===== src/rtl/fetch_stage_pkg.sv =====
// Shared constants and state encodings for the instruction-fetch stage.
package fetch_stage_pkg;

    localparam int          XLEN_DEFAULT = 32;
    localparam logic [31:0] NOP_INSN     = 32'h0000_0013;

    typedef enum logic {
        ST_IDLE = 1'b0,
        ST_WAIT = 1'b1
    } fetch_state_e;

endpackage


===== src/rtl/fetch_stage_if.sv =====
// Signals between the fetch stage, the state machine, instruction memory and decode.
interface fetch_stage_if #(
    parameter int XLEN = 32
);
    logic            phase_fetch;
    logic            phase_writeback;
    logic            jump_en;
    logic [XLEN-1:0] jump_addr;
    logic            imem_req;
    logic [XLEN-1:0] imem_addr;
    logic            imem_ack;
    logic [31:0]     imem_rdata;
    logic            stall_fetch;
    logic [31:0]     inst;
    logic [XLEN-1:0] pc;
    logic [XLEN-1:0] pc_plus4;
    logic            fetch_fault;

    modport master (
        input  phase_fetch, phase_writeback, jump_en, jump_addr, imem_ack, imem_rdata,
        output imem_req, imem_addr, stall_fetch, inst, pc, pc_plus4, fetch_fault
    );

    modport slave (
        output phase_fetch, phase_writeback, jump_en, jump_addr, imem_ack, imem_rdata,
        input  imem_req, imem_addr, stall_fetch, inst, pc, pc_plus4, fetch_fault
    );
endinterface


===== src/rtl/fetch_stage.sv =====
// Instruction fetch: owns the PC, handshakes with instruction memory and holds
// the fetched word; a watchdog turns a hung memory into a NOP plus a sticky fault.
module fetch_stage
    import fetch_stage_pkg::*;
#(
    parameter int              XLEN         = XLEN_DEFAULT,
    parameter logic [XLEN-1:0] RESET_VECTOR = '0,
    parameter int              TIMEOUT      = 16
) (
    input logic         clk,
    input logic         rst,
    fetch_stage_if.master bus
);

    localparam int CNT_W = (TIMEOUT > 1) ? $clog2(TIMEOUT) : 1;
    localparam logic [CNT_W-1:0] CNT_LAST  = CNT_W'((TIMEOUT > 0) ? TIMEOUT - 1 : 0);
    // The request cycle spent in IDLE already counts toward the limit.
    localparam logic [CNT_W-1:0] CNT_START = CNT_W'((TIMEOUT > 1) ? 1 : 0);

    fetch_state_e    state_q, state_d;
    logic [CNT_W-1:0] cnt_q, cnt_d;
    logic [31:0]     inst_q, inst_d;
    logic [XLEN-1:0] pc_q, pc_d;
    logic            fault_q, fault_d;

    logic            req;
    logic            timeout_hit;
    logic            fetch_only;

    // Simultaneous FETCH and WRITEBACK is illegal; the request is suppressed.
    assign fetch_only  = bus.phase_fetch & ~bus.phase_writeback;
    assign req         = ~rst & ((state_q == ST_WAIT) | fetch_only);
    assign timeout_hit = (TIMEOUT != 0) & (state_q == ST_WAIT) &
                         (cnt_q == CNT_LAST) & ~bus.imem_ack;

    assign bus.imem_req    = req;
    assign bus.imem_addr   = pc_q;
    assign bus.stall_fetch = ~rst & fetch_only & ~bus.imem_ack & ~timeout_hit;
    assign bus.inst        = inst_q;
    assign bus.pc          = pc_q;
    assign bus.pc_plus4    = pc_q + XLEN'(4);
    assign bus.fetch_fault = fault_q;

    always_comb begin
        state_d = state_q;
        cnt_d   = cnt_q;
        inst_d  = inst_q;
        pc_d    = pc_q;
        fault_d = fault_q;

        case (state_q)
            ST_IDLE: begin
                if (req && bus.imem_ack) begin
                    inst_d = bus.imem_rdata;
                end else if (req) begin
                    state_d = ST_WAIT;
                    cnt_d   = CNT_START;
                end
            end
            ST_WAIT: begin
                if (bus.imem_ack) begin
                    inst_d  = bus.imem_rdata;
                    state_d = ST_IDLE;
                end else if (timeout_hit) begin
                    inst_d  = NOP_INSN;
                    fault_d = 1'b1;
                    state_d = ST_IDLE;
                end else begin
                    cnt_d = cnt_q + CNT_W'(1);
                end
            end
            default: state_d = ST_IDLE;
        endcase

        if (bus.phase_writeback) begin
            if (bus.jump_en) begin
                pc_d = {bus.jump_addr[XLEN-1:2], 2'b00};
                if (bus.jump_addr[1:0] != 2'b00) begin
                    fault_d = 1'b1;
                end
            end else begin
                pc_d = pc_q + XLEN'(4);
            end
        end
    end

    always_ff @(posedge clk) begin
        if (rst) begin
            state_q <= ST_IDLE;
            cnt_q   <= '0;
            inst_q  <= NOP_INSN;
            pc_q    <= RESET_VECTOR;
            fault_q <= 1'b0;
        end else begin
            state_q <= state_d;
            cnt_q   <= cnt_d;
            inst_q  <= inst_d;
            pc_q    <= pc_d;
            fault_q <= fault_d;
        end
    end

endmodule


===== src/flat_wrapper.sv =====
// flat-port wrapper written by rule: the top's interface ports become plain ports
module fetch_stage_flat import fetch_stage_pkg::*;
#(
    parameter int              XLEN         = XLEN_DEFAULT,
    parameter logic [XLEN-1:0] RESET_VECTOR = '0,
    parameter int              TIMEOUT      = 16
)
  (clk, rst, bus_phase_fetch, bus_phase_writeback, bus_jump_en, bus_jump_addr, bus_imem_ack, bus_imem_rdata, bus_imem_req, bus_imem_addr, bus_stall_fetch, bus_inst, bus_pc, bus_pc_plus4, bus_fetch_fault);
  fetch_stage_if #(.XLEN(XLEN)) bus_i ();
  input logic clk;
  input logic rst;
  input wire logic [$bits(bus_i.phase_fetch)-1:0] bus_phase_fetch;
  input wire logic [$bits(bus_i.phase_writeback)-1:0] bus_phase_writeback;
  input wire logic [$bits(bus_i.jump_en)-1:0] bus_jump_en;
  input wire logic [$bits(bus_i.jump_addr)-1:0] bus_jump_addr;
  input wire logic [$bits(bus_i.imem_ack)-1:0] bus_imem_ack;
  input wire logic [$bits(bus_i.imem_rdata)-1:0] bus_imem_rdata;
  output wire logic [$bits(bus_i.imem_req)-1:0] bus_imem_req;
  output wire logic [$bits(bus_i.imem_addr)-1:0] bus_imem_addr;
  output wire logic [$bits(bus_i.stall_fetch)-1:0] bus_stall_fetch;
  output wire logic [$bits(bus_i.inst)-1:0] bus_inst;
  output wire logic [$bits(bus_i.pc)-1:0] bus_pc;
  output wire logic [$bits(bus_i.pc_plus4)-1:0] bus_pc_plus4;
  output wire logic [$bits(bus_i.fetch_fault)-1:0] bus_fetch_fault;
  assign bus_i.phase_fetch = bus_phase_fetch;
  assign bus_i.phase_writeback = bus_phase_writeback;
  assign bus_i.jump_en = bus_jump_en;
  assign bus_i.jump_addr = bus_jump_addr;
  assign bus_i.imem_ack = bus_imem_ack;
  assign bus_i.imem_rdata = bus_imem_rdata;
  assign bus_imem_req = bus_i.imem_req;
  assign bus_imem_addr = bus_i.imem_addr;
  assign bus_stall_fetch = bus_i.stall_fetch;
  assign bus_inst = bus_i.inst;
  assign bus_pc = bus_i.pc;
  assign bus_pc_plus4 = bus_i.pc_plus4;
  assign bus_fetch_fault = bus_i.fetch_fault;
  fetch_stage #(.XLEN(XLEN), .RESET_VECTOR(RESET_VECTOR), .TIMEOUT(TIMEOUT)) u_core (.clk(clk), .rst(rst), .bus(bus_i));
endmodule

===== config.mk =====
export PLATFORM = ihp-sg13g2
export DESIGN_NAME = fetch_stage_flat
export DESIGN_NICKNAME = d
export VERILOG_FILES = /design/src/rtl/fetch_stage_pkg.sv /design/src/rtl/fetch_stage_if.sv /design/src/rtl/fetch_stage.sv /design/src/flat_wrapper.sv
export SDC_FILE = /design/constraint.sdc
export NUM_CORES = 1
export LEC_CHECK = 0
export BUFFER_PORTS_ARGS = -buffer_cell sg13g2_buf_4
export CAP_MARGIN = 10
export CORE_ASPECT_RATIO = 0.75
export CORE_MARGIN = 22
export CORE_UTILIZATION = 30
export CTS_CLUSTER_DIAMETER = 100
export DETAILED_ROUTE_END_ITERATION = 12
export GPL_TIMING_DRIVEN = 0
export HOLD_SLACK_MARGIN = 0.03
export PLACE_DENSITY_LB_ADDON = 0.1
export SYNTH_ARGS = -nofsm -noshare
export SYNTH_HDL_FRONTEND = slang
export SYNTH_SLANG_ARGS = --single-unit

===== constraint.sdc =====
create_clock -name clk -period 1.67 [get_ports clk]
set_input_delay 0.2505 -clock clk [delete_from_list [all_inputs] [get_ports clk]]
set_output_delay 0.2505 -clock clk [all_outputs]
set_load 0.02 [all_outputs]

Word level (Yosys, flattened, before mapping)
Index checks and enable logic that the tools add are counted.
{"block": "word_totals", "output_inout_bits": 131, "elab_cells": 52, "regBits": 70, "in_bits": 70}
{"block": "classes", "bitwise": 13, "eq_ne": 7, "reduce_logical": 4, "add_sub_neg": 2, "n_mux": 21}
{"operator": "32-bit 2-to-1 mux", "count": 4}
{"operator": "32-bit one-hot mux with 2 select lines", "count": 1}
{"operator": "32-bit by 3-bit adder with 32-bit output (second input constant)", "count": 1}
{"operator": "4-bit 2-to-1 mux", "count": 4}
{"operator": "1-bit 2-to-1 mux", "count": 10}
{"operator": "4-bit one-hot mux with 2 select lines", "count": 1}
{"operator": "1-bit bitwise AND", "count": 7}
{"operator": "2-bit inequality test (second input constant)", "count": 3}
{"operator": "1-bit inverter", "count": 5}
{"operator": "4-bit by 1-bit adder with 4-bit output (second input constant)", "count": 1}
{"operator": "4-bit == test (second input constant)", "count": 1}
{"operator": "2-bit by 1-bit inequality test with 1-bit output (second input constant)", "count": 2}
{"operator": "4-bit AND reduction", "count": 1}
{"operator": "3-bit inequality test (second input constant)", "count": 1}
{"operator": "1-bit one-hot mux with 2 select lines", "count": 1}
{"operator": "2-bit AND reduction", "count": 1}
{"operator": "2-bit nonzero test", "count": 1}
{"operator": "1-bit logical AND", "count": 1}
{"operator": "1-bit bitwise OR", "count": 1}

Depth between registers and ports, before layout
Gate-level depths: netlist of the first run.
{"block": "depth", "ltp_word": 9, "mapped_depth": 9, "mapped_depth_nobuf": 5}

Worst setup path before layout of the first run
No wires, ideal clock.
{"block": "synth_timing", "path_type": "flip-flop to output port", "startpoint": "register u_core.pc_q[10] (netlist: u_core.bus.imem_addr[10])", "endpoint": "output port bus_pc_plus4[30]", "arrival_ps": 1273, "path_stages_with_launch": 9, "path_slack_ps": 147, "path_buffers": 4, "t_required_ps": 1419, "path_cell_list": "dfrbpq_1 > buf_2 > and4_1 > buf_2 > and4_1 > buf_2 > buf_8 > nand4_1 > xnor2_1"}
{"block": "synth_between", "elab_chain_len": 1}
{"item": "from (decl)", "line": "fetch_stage.sv:23", "text": "logic [XLEN-1:0] pc_q, pc_d;"}
{"item": "from (signal assigned)", "line": "fetch_stage.sv:98", "text": "pc_q <= pc_d;"}
{"item": "32-bit by 3-bit adder with 32-bit output", "line": "fetch_stage.sv:41", "text": "assign bus.pc_plus4 = pc_q + XLEN'(4);"}
{"item": "to (decl)", "line": "flat_wrapper.sv:23", "text": "output wire logic [$bits(bus_i.pc_plus4)-1:0] bus_pc_plus4;"}
No other way between the ends.

Worst setup path after layout of the first run
{"block": "layout_timing", "startpoint": "register u_core.pc_q[7] (netlist: u_core.bus.imem_addr[7])", "endpoint": "output port bus_pc_plus4[31]"}
Same word-level chain as after synthesis.

==> results of run 1 <==
-- area by class of cell --
type	instances	area, um2
buffer	81	778
clock buffer	17	749
clock inverter	12	65.3
fill	1594	12800
inverter	12	67.1
multi-input combinational	380	3810
sequential	68	3360
tie	74	537
timing repair buffer	323	4090
-- power groups by stage --
stage / sequential [mW] / clock [mW] / combinational, mW
floorplan: 2.37 / 0 / 0.280
global placement: 2.35 / 0 / 0.648
detailed placement: 2.35 / 0 / 0.676
CTS: 2.34 / 2.13 / 0.694
global route: 2.34 / 2.21 / 0.757
finish: 2.33 / 2.08 / 0.698
-- layout by cell type (no fill, tap or decap), types with 14 or more instances in the layout --
cell type,n
dfrbpq_1,53
nor2_1,31
o21ai_1,39
and2_1,15
nand3_1,51
dfrbpq_2,15
nand2_1,53
xnor2_1,20
buf_4,196
buf_8,17
a21oi_1,54
a22oi_1,14
inv_1,23
tiehi,68
buf_1,174
buf_16,22
-- kinds of logic (layout without fill, tap and decap cells) --
kind of cell / Yosys count / in the layout / synth area share (%)
buffers and inverters: 100 / 445 / 10.8
muxes: 10 / 10 / 2.28
other: 2 / 74 / 0.183
DFF: 68 / 68 / 41.9
and+or+nand+nor: 218 / 218 / 24.4
xor gates and xnor gates: 29 / 29 / 5.30
AOI/OAI and AO/OA: 123 / 123 / 15.1
-- worst min-delay path, stage by stage --
cell and delay (ns):
buf_4 0.06, nand3_1 0.04, a21oi_1 0.06
-- synth_stat cells (2+ instances only) --
master,n
buf_1,68
dfrbpq_1,68
nand2_1,56
a21oi_1,55
nand3_1,51
o21ai_1,39
nor2_1,33
xnor2_1,20
and2_1,16
nor3_1,16
a22oi_1,14
a21o_1,11
inv_1,11
mux2_1,10
nand2b_1,10
and4_1,9
buf_2,9
xor2_1,9
nand4_1,8
buf_8,6
and3_1,5
buf_4,5
a221oi_1,4
nand3b_1,3
or2_1,3
nor2b_1,2
nor3_2,2
nor4_1,2
-- metal layers --
metal / track usage [%] / vias up
Metal4: 0.0524 / 0
Metal5: 0 / -
Metal2: 20.3 / 2262
Metal3: 14.7 / 95
Metal1: - / 2665
-- stage by stage --
step           TNS (ns)  hold slack, ns  setup WS, ns
6_report          -1.81           0.137        -0.174
5_1_grt           -4.44          0.0968        -0.269
4_1_cts           -2.47           0.112        -0.178
3_5_place_dp      -3.44           0.289        -0.353
3_3_place_gp     -0.623           0.285        -0.167
2_1_floorplan         0           0.290         0.147
-- worst paths after layout --
| check | endpoint | slack, ns | cells past startpoint |
|---|---|---|---|
| worst min register to register | u_core.bus.inst[16]$_SDFFE_PP0P_ | 0.29 | 2 |
| worst max-delay path | bus_pc_plus4[31] | -0.17 | 10 |
| worst min-delay path | u_core.bus.inst[27]$_SDFFE_PP0P_ | 0.14 | 3 |
| worst max register to register | u_core.bus.imem_addr[20]$_SDFFE_PP0P_ | -0.10 | 14 |
-- flip-flops by register name, indices dropped and copies added (netlist names) --
signal and flops:
u_core.bus.imem_addr 30, u_core.bus.inst 32, u_core.bus.fetch_fault 1, u_core.state_q 1, u_core.cnt_q 4
-- repair_timing --
action / CTS / global route
setup buffers: 89 / 58
endpoints found under the setup margin: 35 / 31
hold buffers: 0 / 0
gates resized for setup: 58 / 21
pin swaps: 19 / 29
==> run metrics, run 1 <==
status=finished with violations; failing checks=max-fanout violations, negative setup slack; H-tree depth=4; Final Cell Area=13500 um2; Net Sw Frac=20.2%; WP data required=1.42 ns; Worst VDD drop=15.0 mV; WP buf/inv=6; Top FF cell, synth=dfrbpq_1; CP max stage cell=and4_1; Power Density=380 nW/um2; critical path class=flop to primary output; die height=185 um; Hold WC Path Type=input pin to flop; DIE AREA=42900 um2; Synth area leaders=dfrbpq_1, a21oi_1, buf_1; setup slack after layout=-0.174 ns; sequential power share=45.6%; worst path cell trace=buf_8, and4_1, and4_1, buf_8, buf_16, buf_16, nand4_1, buf_2, xnor2_1, buf_4; DR vias=5022; Detail Route Antenna Nets=0; # nets final=1027; internal cell power=4.08 mW; CTS Buf Count=17; ANT cells=0; non-filler cells, final=967; final WL=27600 um; start point of the critical path=u_core.bus.imem_addr[7]$_SDFFE_PP0P_; startpoint types=flop; synthesized flop and latch total=68; RSZ-0062 raised after global routing=yes; FP Rows=37; Hold Violations, Final=0; Yosys cell types=33; number of global-route vias before repair=5361; Sw Pwr=1.04 mW; data arrival time of the worst path=1.59 ns; CP top delay family=buffers and inverters; Tightest Pin Transition=0.387 ns; Rel. slew slack=84.6%; CTS tree=built; cell taking the most area after synthesis=dfrbpq_1; max-slew violation count=0; Metal3 wire length=13000 um; vias per cell=5.19; max incr delay on CP=0.20 ns; WL Metal2=13900 um; IO Port Bufs=191; Comb pwr share=13.6%; Tmin final=1.84 ns; clock latency on the worst-skew pair=0.30 ns; mapped cell area=7940 um2; CTS clk-pin slew, worst paths=0.03 ns; CTS Sinks=68; Top Layer Used=Metal4; clk buf depth=2; DP Cell Count=848; area share of the largest cell type after synthesis=41.9%; first-pass GRT wire length=40800 um; n_taps=0; pins over their fanout limit=1; aggregate global-route resource usage=8.59%; DRT iter0 DRCs=249; initial antenna violation count=0; Worst Path Max Fanout=7; IO Pins=201; LEAKAGE=901 nW; sequential area share after synthesis=41.9%; Post-Synthesis Cells=550; initial core utilization=30.3%; Metal4 WL post-DR=625 um; Tot Pwr=5.12 mW; yosys warns=1; number of detailed-route iterations in the first pass=4; Syn-to-layout area delta=69.4%; Peak Freq=542 MHz; worst reg2reg path startpoint=u_core.bus.imem_addr[7]$_SDFFE_PP0P_; CTS root buf=buf_8; die width=232 um; global placer's final weighted congestion=0.575; number of max-cap violations=0; Congestion Overflow GR=0; area of the core=26200 um2; min-delay src=bus_imem_rdata[27]; Synth Area per Inst=14.4 um2; Post-DP HPWL=22200 um; Post-Route Skew=0.0161 ns; final design utilization=51.3%; fin crit share=110%; routed wire length per instance=28.5 um; pin count of the biggest net entering global routing=17; Crit. End Element=primary output; clock share of power=40.7%; Post-Place Cell Area=11500 um2; share of layout cells above drive strength 1=28.9%; DRC Markers=0; final setup vio count=20
No activity file was read; power rests on OpenSTA's default activity.
==> run 2: changes to the inputs <==
CORE_ASPECT_RATIO = unset   (was 0.75)
clock period = 1.94 ns   (was 1.67 ns; I/O delays follow)
==> run metrics, run 2 (synthesis results as in run 1) <==
commonest non-fill, non-tap cell in the layout=buf_4; share of layout cells above drive strength 1=28.2% (-0.68 points); most frequent cells in the layout=buf_4, buf_1, tiehi; Syn-to-layout area delta=61.8%; clk buf depth=2 (unchanged); # fillers=1583 (-0.69%); fin crit share=95.5%; CP top delay family=buffers and inverters; reg2reg end=u_core.bus.imem_addr[30]$_SDFFE_PP0P_; initial core utilization=30.8% (+0.58 points); Hold Violations, Final=0 (unchanged); Detail Route Antenna Nets=0 (unchanged); min-delay src=bus_imem_rdata[24]; DR vias=4813 (-4.2%); Post-Place Cell Area=11500 um2 (unchanged); max incr delay on CP=0.19 ns (about the same); sequential cell area=3360 um2 (unchanged); Worst Path Max Fanout=7 (unchanged); # nets final=983 (-4.3%); max-slew violation count=0 (unchanged); DRC Markers=0 (unchanged); CTS root buf=buf_8; number of global-route vias before repair=5029 (-6.2%); H-tree depth=4 (unchanged); CTS tree=built; clock latency on the worst-skew pair=0.30 ns (about the same); Worst VDD drop=10.7 mV (-28%); Crit path depth=9 (-1); CTS Sinks=68 (unchanged); vias per cell=5.21 (+0.41%); Crit. End Element=primary output; CP max stage cell=dfrbpq_2; worst path cell trace=buf_8, nand4_1, buf_4, nor3_2, buf_8, buf_8, nand4_1, xnor2_1, buf_4; DIE AREA=42700 um2 (-0.35%); aggregate global-route resource usage=8.23% (-0.35 points); Peak Freq=540 MHz; startpoint types=flop; WP buf/inv=5 (-1); DRT iter0 DRCs=235 (-5.6%); Final Cell Area=12900 um2 (-4.5%); number of detailed-route iterations in the first pass=4 (unchanged); most frequent CP cell=buf_8; pin count of the biggest net entering global routing=17 (unchanged); IO Pins=201 (unchanged); ANT cells=0 (unchanged); RSZ-0062 raised after global routing=yes; Post-Route Skew=0.00834 ns (-0.00779 ns); data arrival time of the worst path=1.56 ns (-0.03 ns); initial antenna violation count=0 (unchanged); first-pass GRT wire length=38200 um (-6.4%); global placer's final weighted congestion=0.587 (+2.0%); R2R Setup Slk=0.11 ns (+0.21 ns); hold path cells=3 (unchanged); Congestion Overflow GR=0 (unchanged); area of the core=25800 um2 (-1.9%); routed wire length per instance=28.9 um (+1.2%); number of max-cap violations=0 (unchanged); Tmin final=1.85 ns; WP data required=1.65 ns (+0.23 ns); worst reg2reg path startpoint=u_core.bus.imem_addr[3]$_SDFFE_PP0P_; n_taps=0 (unchanged); Tightest Pin Transition=0.387 ns (+0.000625 ns); IO Port Bufs=191 (unchanged); Multi-input gate area=3770 um2 (-1.0%); CTS Buf Count=17 (unchanged); max reg flops=32 (unchanged); final WL=26600 um (-3.4%); die height=207 um (+12%); Hold WC Path Type=input pin to flop; Hold Path Sink=u_core.bus.inst[24]$_SDFFE_PP0P_; cts hold-fix bufs=0 (unchanged); Tot Pwr=4.40 mW (-14%); FP Rows=42 (+14%); die width=207 um (-11%); final setup vio count=0 (-100%); R2R depth=17 (+3); Rel. slew slack=84.6% (about the same); LEAKAGE=896 nW (-0.56%); failing checks=max-fanout violations; pins over their fanout limit=1 (unchanged); Power Density=342 nW/um2 (-10%); Post-DP HPWL=22000 um (-0.53%); CTS clk-pin slew, worst paths=0.03 ns (about the same); critical path class=flop to primary output; status=finished with violations
==> run 2: cell types whose count changed in the layout (fill, tap and decap cells not counted), moves of 2 or more <==
cell,before,now
buf_8,17,14
nor2_1,31,33
nor2_2,2,0
buf_16,22,17
buf_1,174,141
nand2_2,3,1
buf_2,12,8
nand2_1,53,55
==> run 2: layout make-up <==
class                           count  share of cell area, %
Multi-Input combinational cell    380                   29.3
Timing Repair Buffer              277                   27.4
Inverter                           12                  0.522
Clock inverter                     12                  0.508
Clock buffer                       17                   5.83
Tie cell                           74                   4.18
Sequential cell                    68                   26.1
Buffer                             83                   6.07
==> run 2: through the flow <==
step / setup slack, ns / instances / utilization [%] / TNS [ns] / hold WS [ns]
finish: 0.0870 / 923 / 49.9 / 0 / 0.176
global route: -0.0119 / 923 / 49.9 / -0.0289 / 0.139
CTS: 0.000757 / 904 / 49.1 / 0 / 0.143
detailed placement: -0.00114 / 848 / 44.6 / -0.00114 / 0.287
global placement: 0.169 / 813 / 43.6 / 0 / 0.285
floorplan: 0.376 / 622 / - / 0 / 0.290
==> run 2: how the worst max path moves through the flow <==
stage                                          start               end  slack, ns
6_report        u_core.bus.imem_addr[3]$_SDFFE_PP0P_  bus_pc_plus4[30]       0.09
5_1_grt         u_core.bus.imem_addr[3]$_SDFFE_PP0P_  bus_pc_plus4[30]      -0.01
4_1_cts        u_core.bus.imem_addr[11]$_SDFFE_PP0P_  bus_pc_plus4[30]     0.0008
3_5_place_dp    u_core.bus.imem_addr[3]$_SDFFE_PP0P_  bus_pc_plus4[31]     -0.001
3_3_place_gp    u_core.bus.imem_addr[3]$_SDFFE_PP0P_  bus_pc_plus4[28]       0.17
2_1_floorplan  u_core.bus.imem_addr[10]$_SDFFE_PP0P_  bus_pc_plus4[30]       0.38
==> run 2: report_power, final <==
part           switching, mW  total, mW  internal, mW
registers             0.0420       2.01          1.97
logic                  0.302      0.591         0.289
clock network          0.546       1.80          1.25
total                  0.890       4.40          3.51
==> run 2: repair_timing <==
item / 4_1_cts / 5_1_grt
pin swaps: 13 / 12
gates resized for setup: 34 / 17
cloned: 0 / 0
setup buffers: 29 / 24
setup endpoints to repair: 21 / 19
==> run 2: worst min-delay path, cell delays in order <==
cell	delay, ns
buf_4	0.06
nand3_1	0.04
a21oi_1	0.05
==> run 2: metal layers <==
| layer | wire, um | track usage [%] | vias up |
|---|---|---|---|
| Metal5 | 0 | 0 | - |
| Metal4 | 554 | 0.115 | 0 |
| Metal3 | 12800 | 14.2 | 87 |
| Metal2 | 13300 | 19.2 | 2154 |
| Metal1 | - | - | 2572 |
==> run 3: changes to the inputs <==
REMOVE_ABC_BUFFERS = 1   (was unset)
SKIP_LAST_GASP = 1   (was unset)
==> run metrics, run 3 (synthesis results as in run 1) <==
Tmin final=1.82 ns (-0.0302 ns); Hold WC Path Type=input pin to flop; CTS tree=built; Hold Path Sink=u_core.bus.inst[22]$_SDFFE_PP0P_; number of global-route vias before repair=4740 (-5.7%); routed wire length per instance=29.6 um (+2.5%); global placer's final weighted congestion=0.581 (-1.0%); CTS Sinks=68 (unchanged); clock latency on the worst-skew pair=0.30 ns (about the same); IO Pins=201 (unchanged); Syn-to-layout area delta=52.1%; IO Port Bufs=194 (+1.6%); reg2reg end=u_core.bus.inst[18]$_SDFFE_PP0P_; first-pass GRT wire length=35800 um (-6.2%); data arrival time of the worst path=1.53 ns (-0.03 ns); final WL=24700 um (-7.2%); # nets final=895 (-9.0%); Crit. End Element=primary output; Congestion Overflow GR=0 (unchanged); Peak Freq=549 MHz (+1.7%); most frequent cells in the layout=buf_4, tiehi, buf_1; max reg flops=32 (unchanged); Post-Place Cell Area=10900 um2 (-4.9%); vias per cell=5.37 (+3.1%); share of layout cells above drive strength 1=30.2% (+2.0 points); area of the core=25800 um2 (unchanged); status=finished with violations; DRC Markers=0 (unchanged); Tightest Pin Transition=0.323 ns (-0.0638 ns); hold path cells=3 (unchanged); pin count of the biggest net entering global routing=17 (unchanged); initial core utilization=30.8% (unchanged); FP Rows=42 (unchanged); WHS=0.174 ns (-0.00196 ns); final setup vio count=0 (unchanged); startpoint types=flop; worst reg2reg path startpoint=u_core.state_q$_SDFF_PP0_; n_taps=0 (unchanged); Metal4 WL post-DR=413 um (-25%); die height=207 um (unchanged); min-delay src=bus_imem_rdata[22]; max-slew violation count=0 (unchanged); start point of the critical path=u_core.bus.imem_addr[9]$_SDFFE_PP0P_; WL Metal2=12700 um (-4.3%); Post-DP HPWL=20100 um (-8.9%); WP data required=1.65 ns (about the same); CTS Buf Count=17 (unchanged); Worst VDD drop=15.2 mV (+42%); Metal3 wire length=11600 um (-9.5%); DIE AREA=42700 um2 (unchanged); Post-Route Skew=0.00489 ns (-0.00344 ns); CTS clk-pin slew, worst paths=0.03 ns (about the same); fin crit share=94.0% (-1.6 points); number of detailed-route iterations in the first pass=4 (unchanged); Power Density=360 nW/um2 (+5.1%); number of max-cap violations=0 (unchanged); Hold Violations, Final=0 (unchanged); Rel. slew slack=87.1% (+2.5 points); Worst Path Max Fanout=8 (+1); Detail Route Antenna Nets=0 (unchanged); critical path class=flop to primary output; die width=207 um (unchanged); H-tree depth=4 (unchanged); ANT cells=0 (unchanged); initial antenna violation count=0 (unchanged); clk buf depth=2 (unchanged); CTS root buf=buf_8; failing checks=max-fanout violations; aggregate global-route resource usage=7.70% (-0.54 points); DR vias=4488 (-6.8%); R2R depth=11 (-6); cts hold-fix bufs=0 (unchanged); final design utilization=46.9% (-3.0 points); Final Cell Area=12100 um2 (-6.0%); pins over their fanout limit=1 (unchanged); DRT iter0 DRCs=195 (-17%); commonest non-fill, non-tap cell in the layout=buf_4; LEAKAGE=943 nW (+5.2%); R2R Setup Slk=0.28 ns (+0.17 ns)
[run 3: worst max path at each step]
stage	endpoint	slack, ns	cells after the start
after global routing	bus_pc_plus4[31]	-0.02	8
after detailed placement	u_core.bus.inst[18]$_SDFFE_PP0P_	-0.41	13
after global placement	u_core.bus.inst[1]$_SDFFE_PP1P_	-1.81	6
final	bus_pc_plus4[30]	0.12	7
after CTS	bus_pc_plus4[30]	-0.004	7
after floorplan	u_core.bus.inst[0]$_SDFFE_PP1P_	-0.37	5
[run 3: critical path: stages (launching register included)]
cell      delay (ns)
dfrbpq_2        0.19
buf_8           0.08
and4_2          0.19
and4_2          0.25
buf_8           0.11
nand4_1         0.17
xnor2_1         0.12
buf_4           0.13
[run 3: area by class of cell]
| class | instances | area [um2] |
|---|---|---|
| clock buffer | 17 | 749 |
| clock inverter | 12 | 65.3 |
| fill | 1580 | 13700 |
| inverter | 12 | 67.1 |
| multi-input combinational | 380 | 3770 |
| sequential | 68 | 3350 |
| tie | 74 | 537 |
| timing repair buffer | 272 | 3540 |
[run 3: per-layer routing]
metal,vias to the layer above,share of wire (%),GRT usage [%]
Metal1,2400,-,-
Metal2,2017,51,18.4
Metal3,69,47,12.9
Metal4,2,1.7,0
Metal5,-,0.024,0
[run 3: timing repair]
action                     4_1_cts  5_1_grt
cloned                           0        0
setup buffers                   11        8
resized for setup               15       34
pin swaps                        4       10
setup endpoints to repair       26       27
[run 3: through the flow]
step                std cells  worst slack [ns]  setup TNS [ns]  total power [mW]
floorplan                 534            -0.369           -9.72              2.22
global placement          728             -1.81          -55.68              2.53
detailed placement        788            -0.407           -6.12              2.56
CTS                       827          -0.00412        -0.00412              4.38
global route              835           -0.0168         -0.0168              4.50
finish                    835             0.117               0              4.34
[run 3: power by group]
group / switching (mW) / total [mW] / internal (mW)
sequential: 0.0476 / 2.01 / 1.97
clock: 0.538 / 1.79 / 1.25
combinational: 0.277 / 0.540 / 0.263
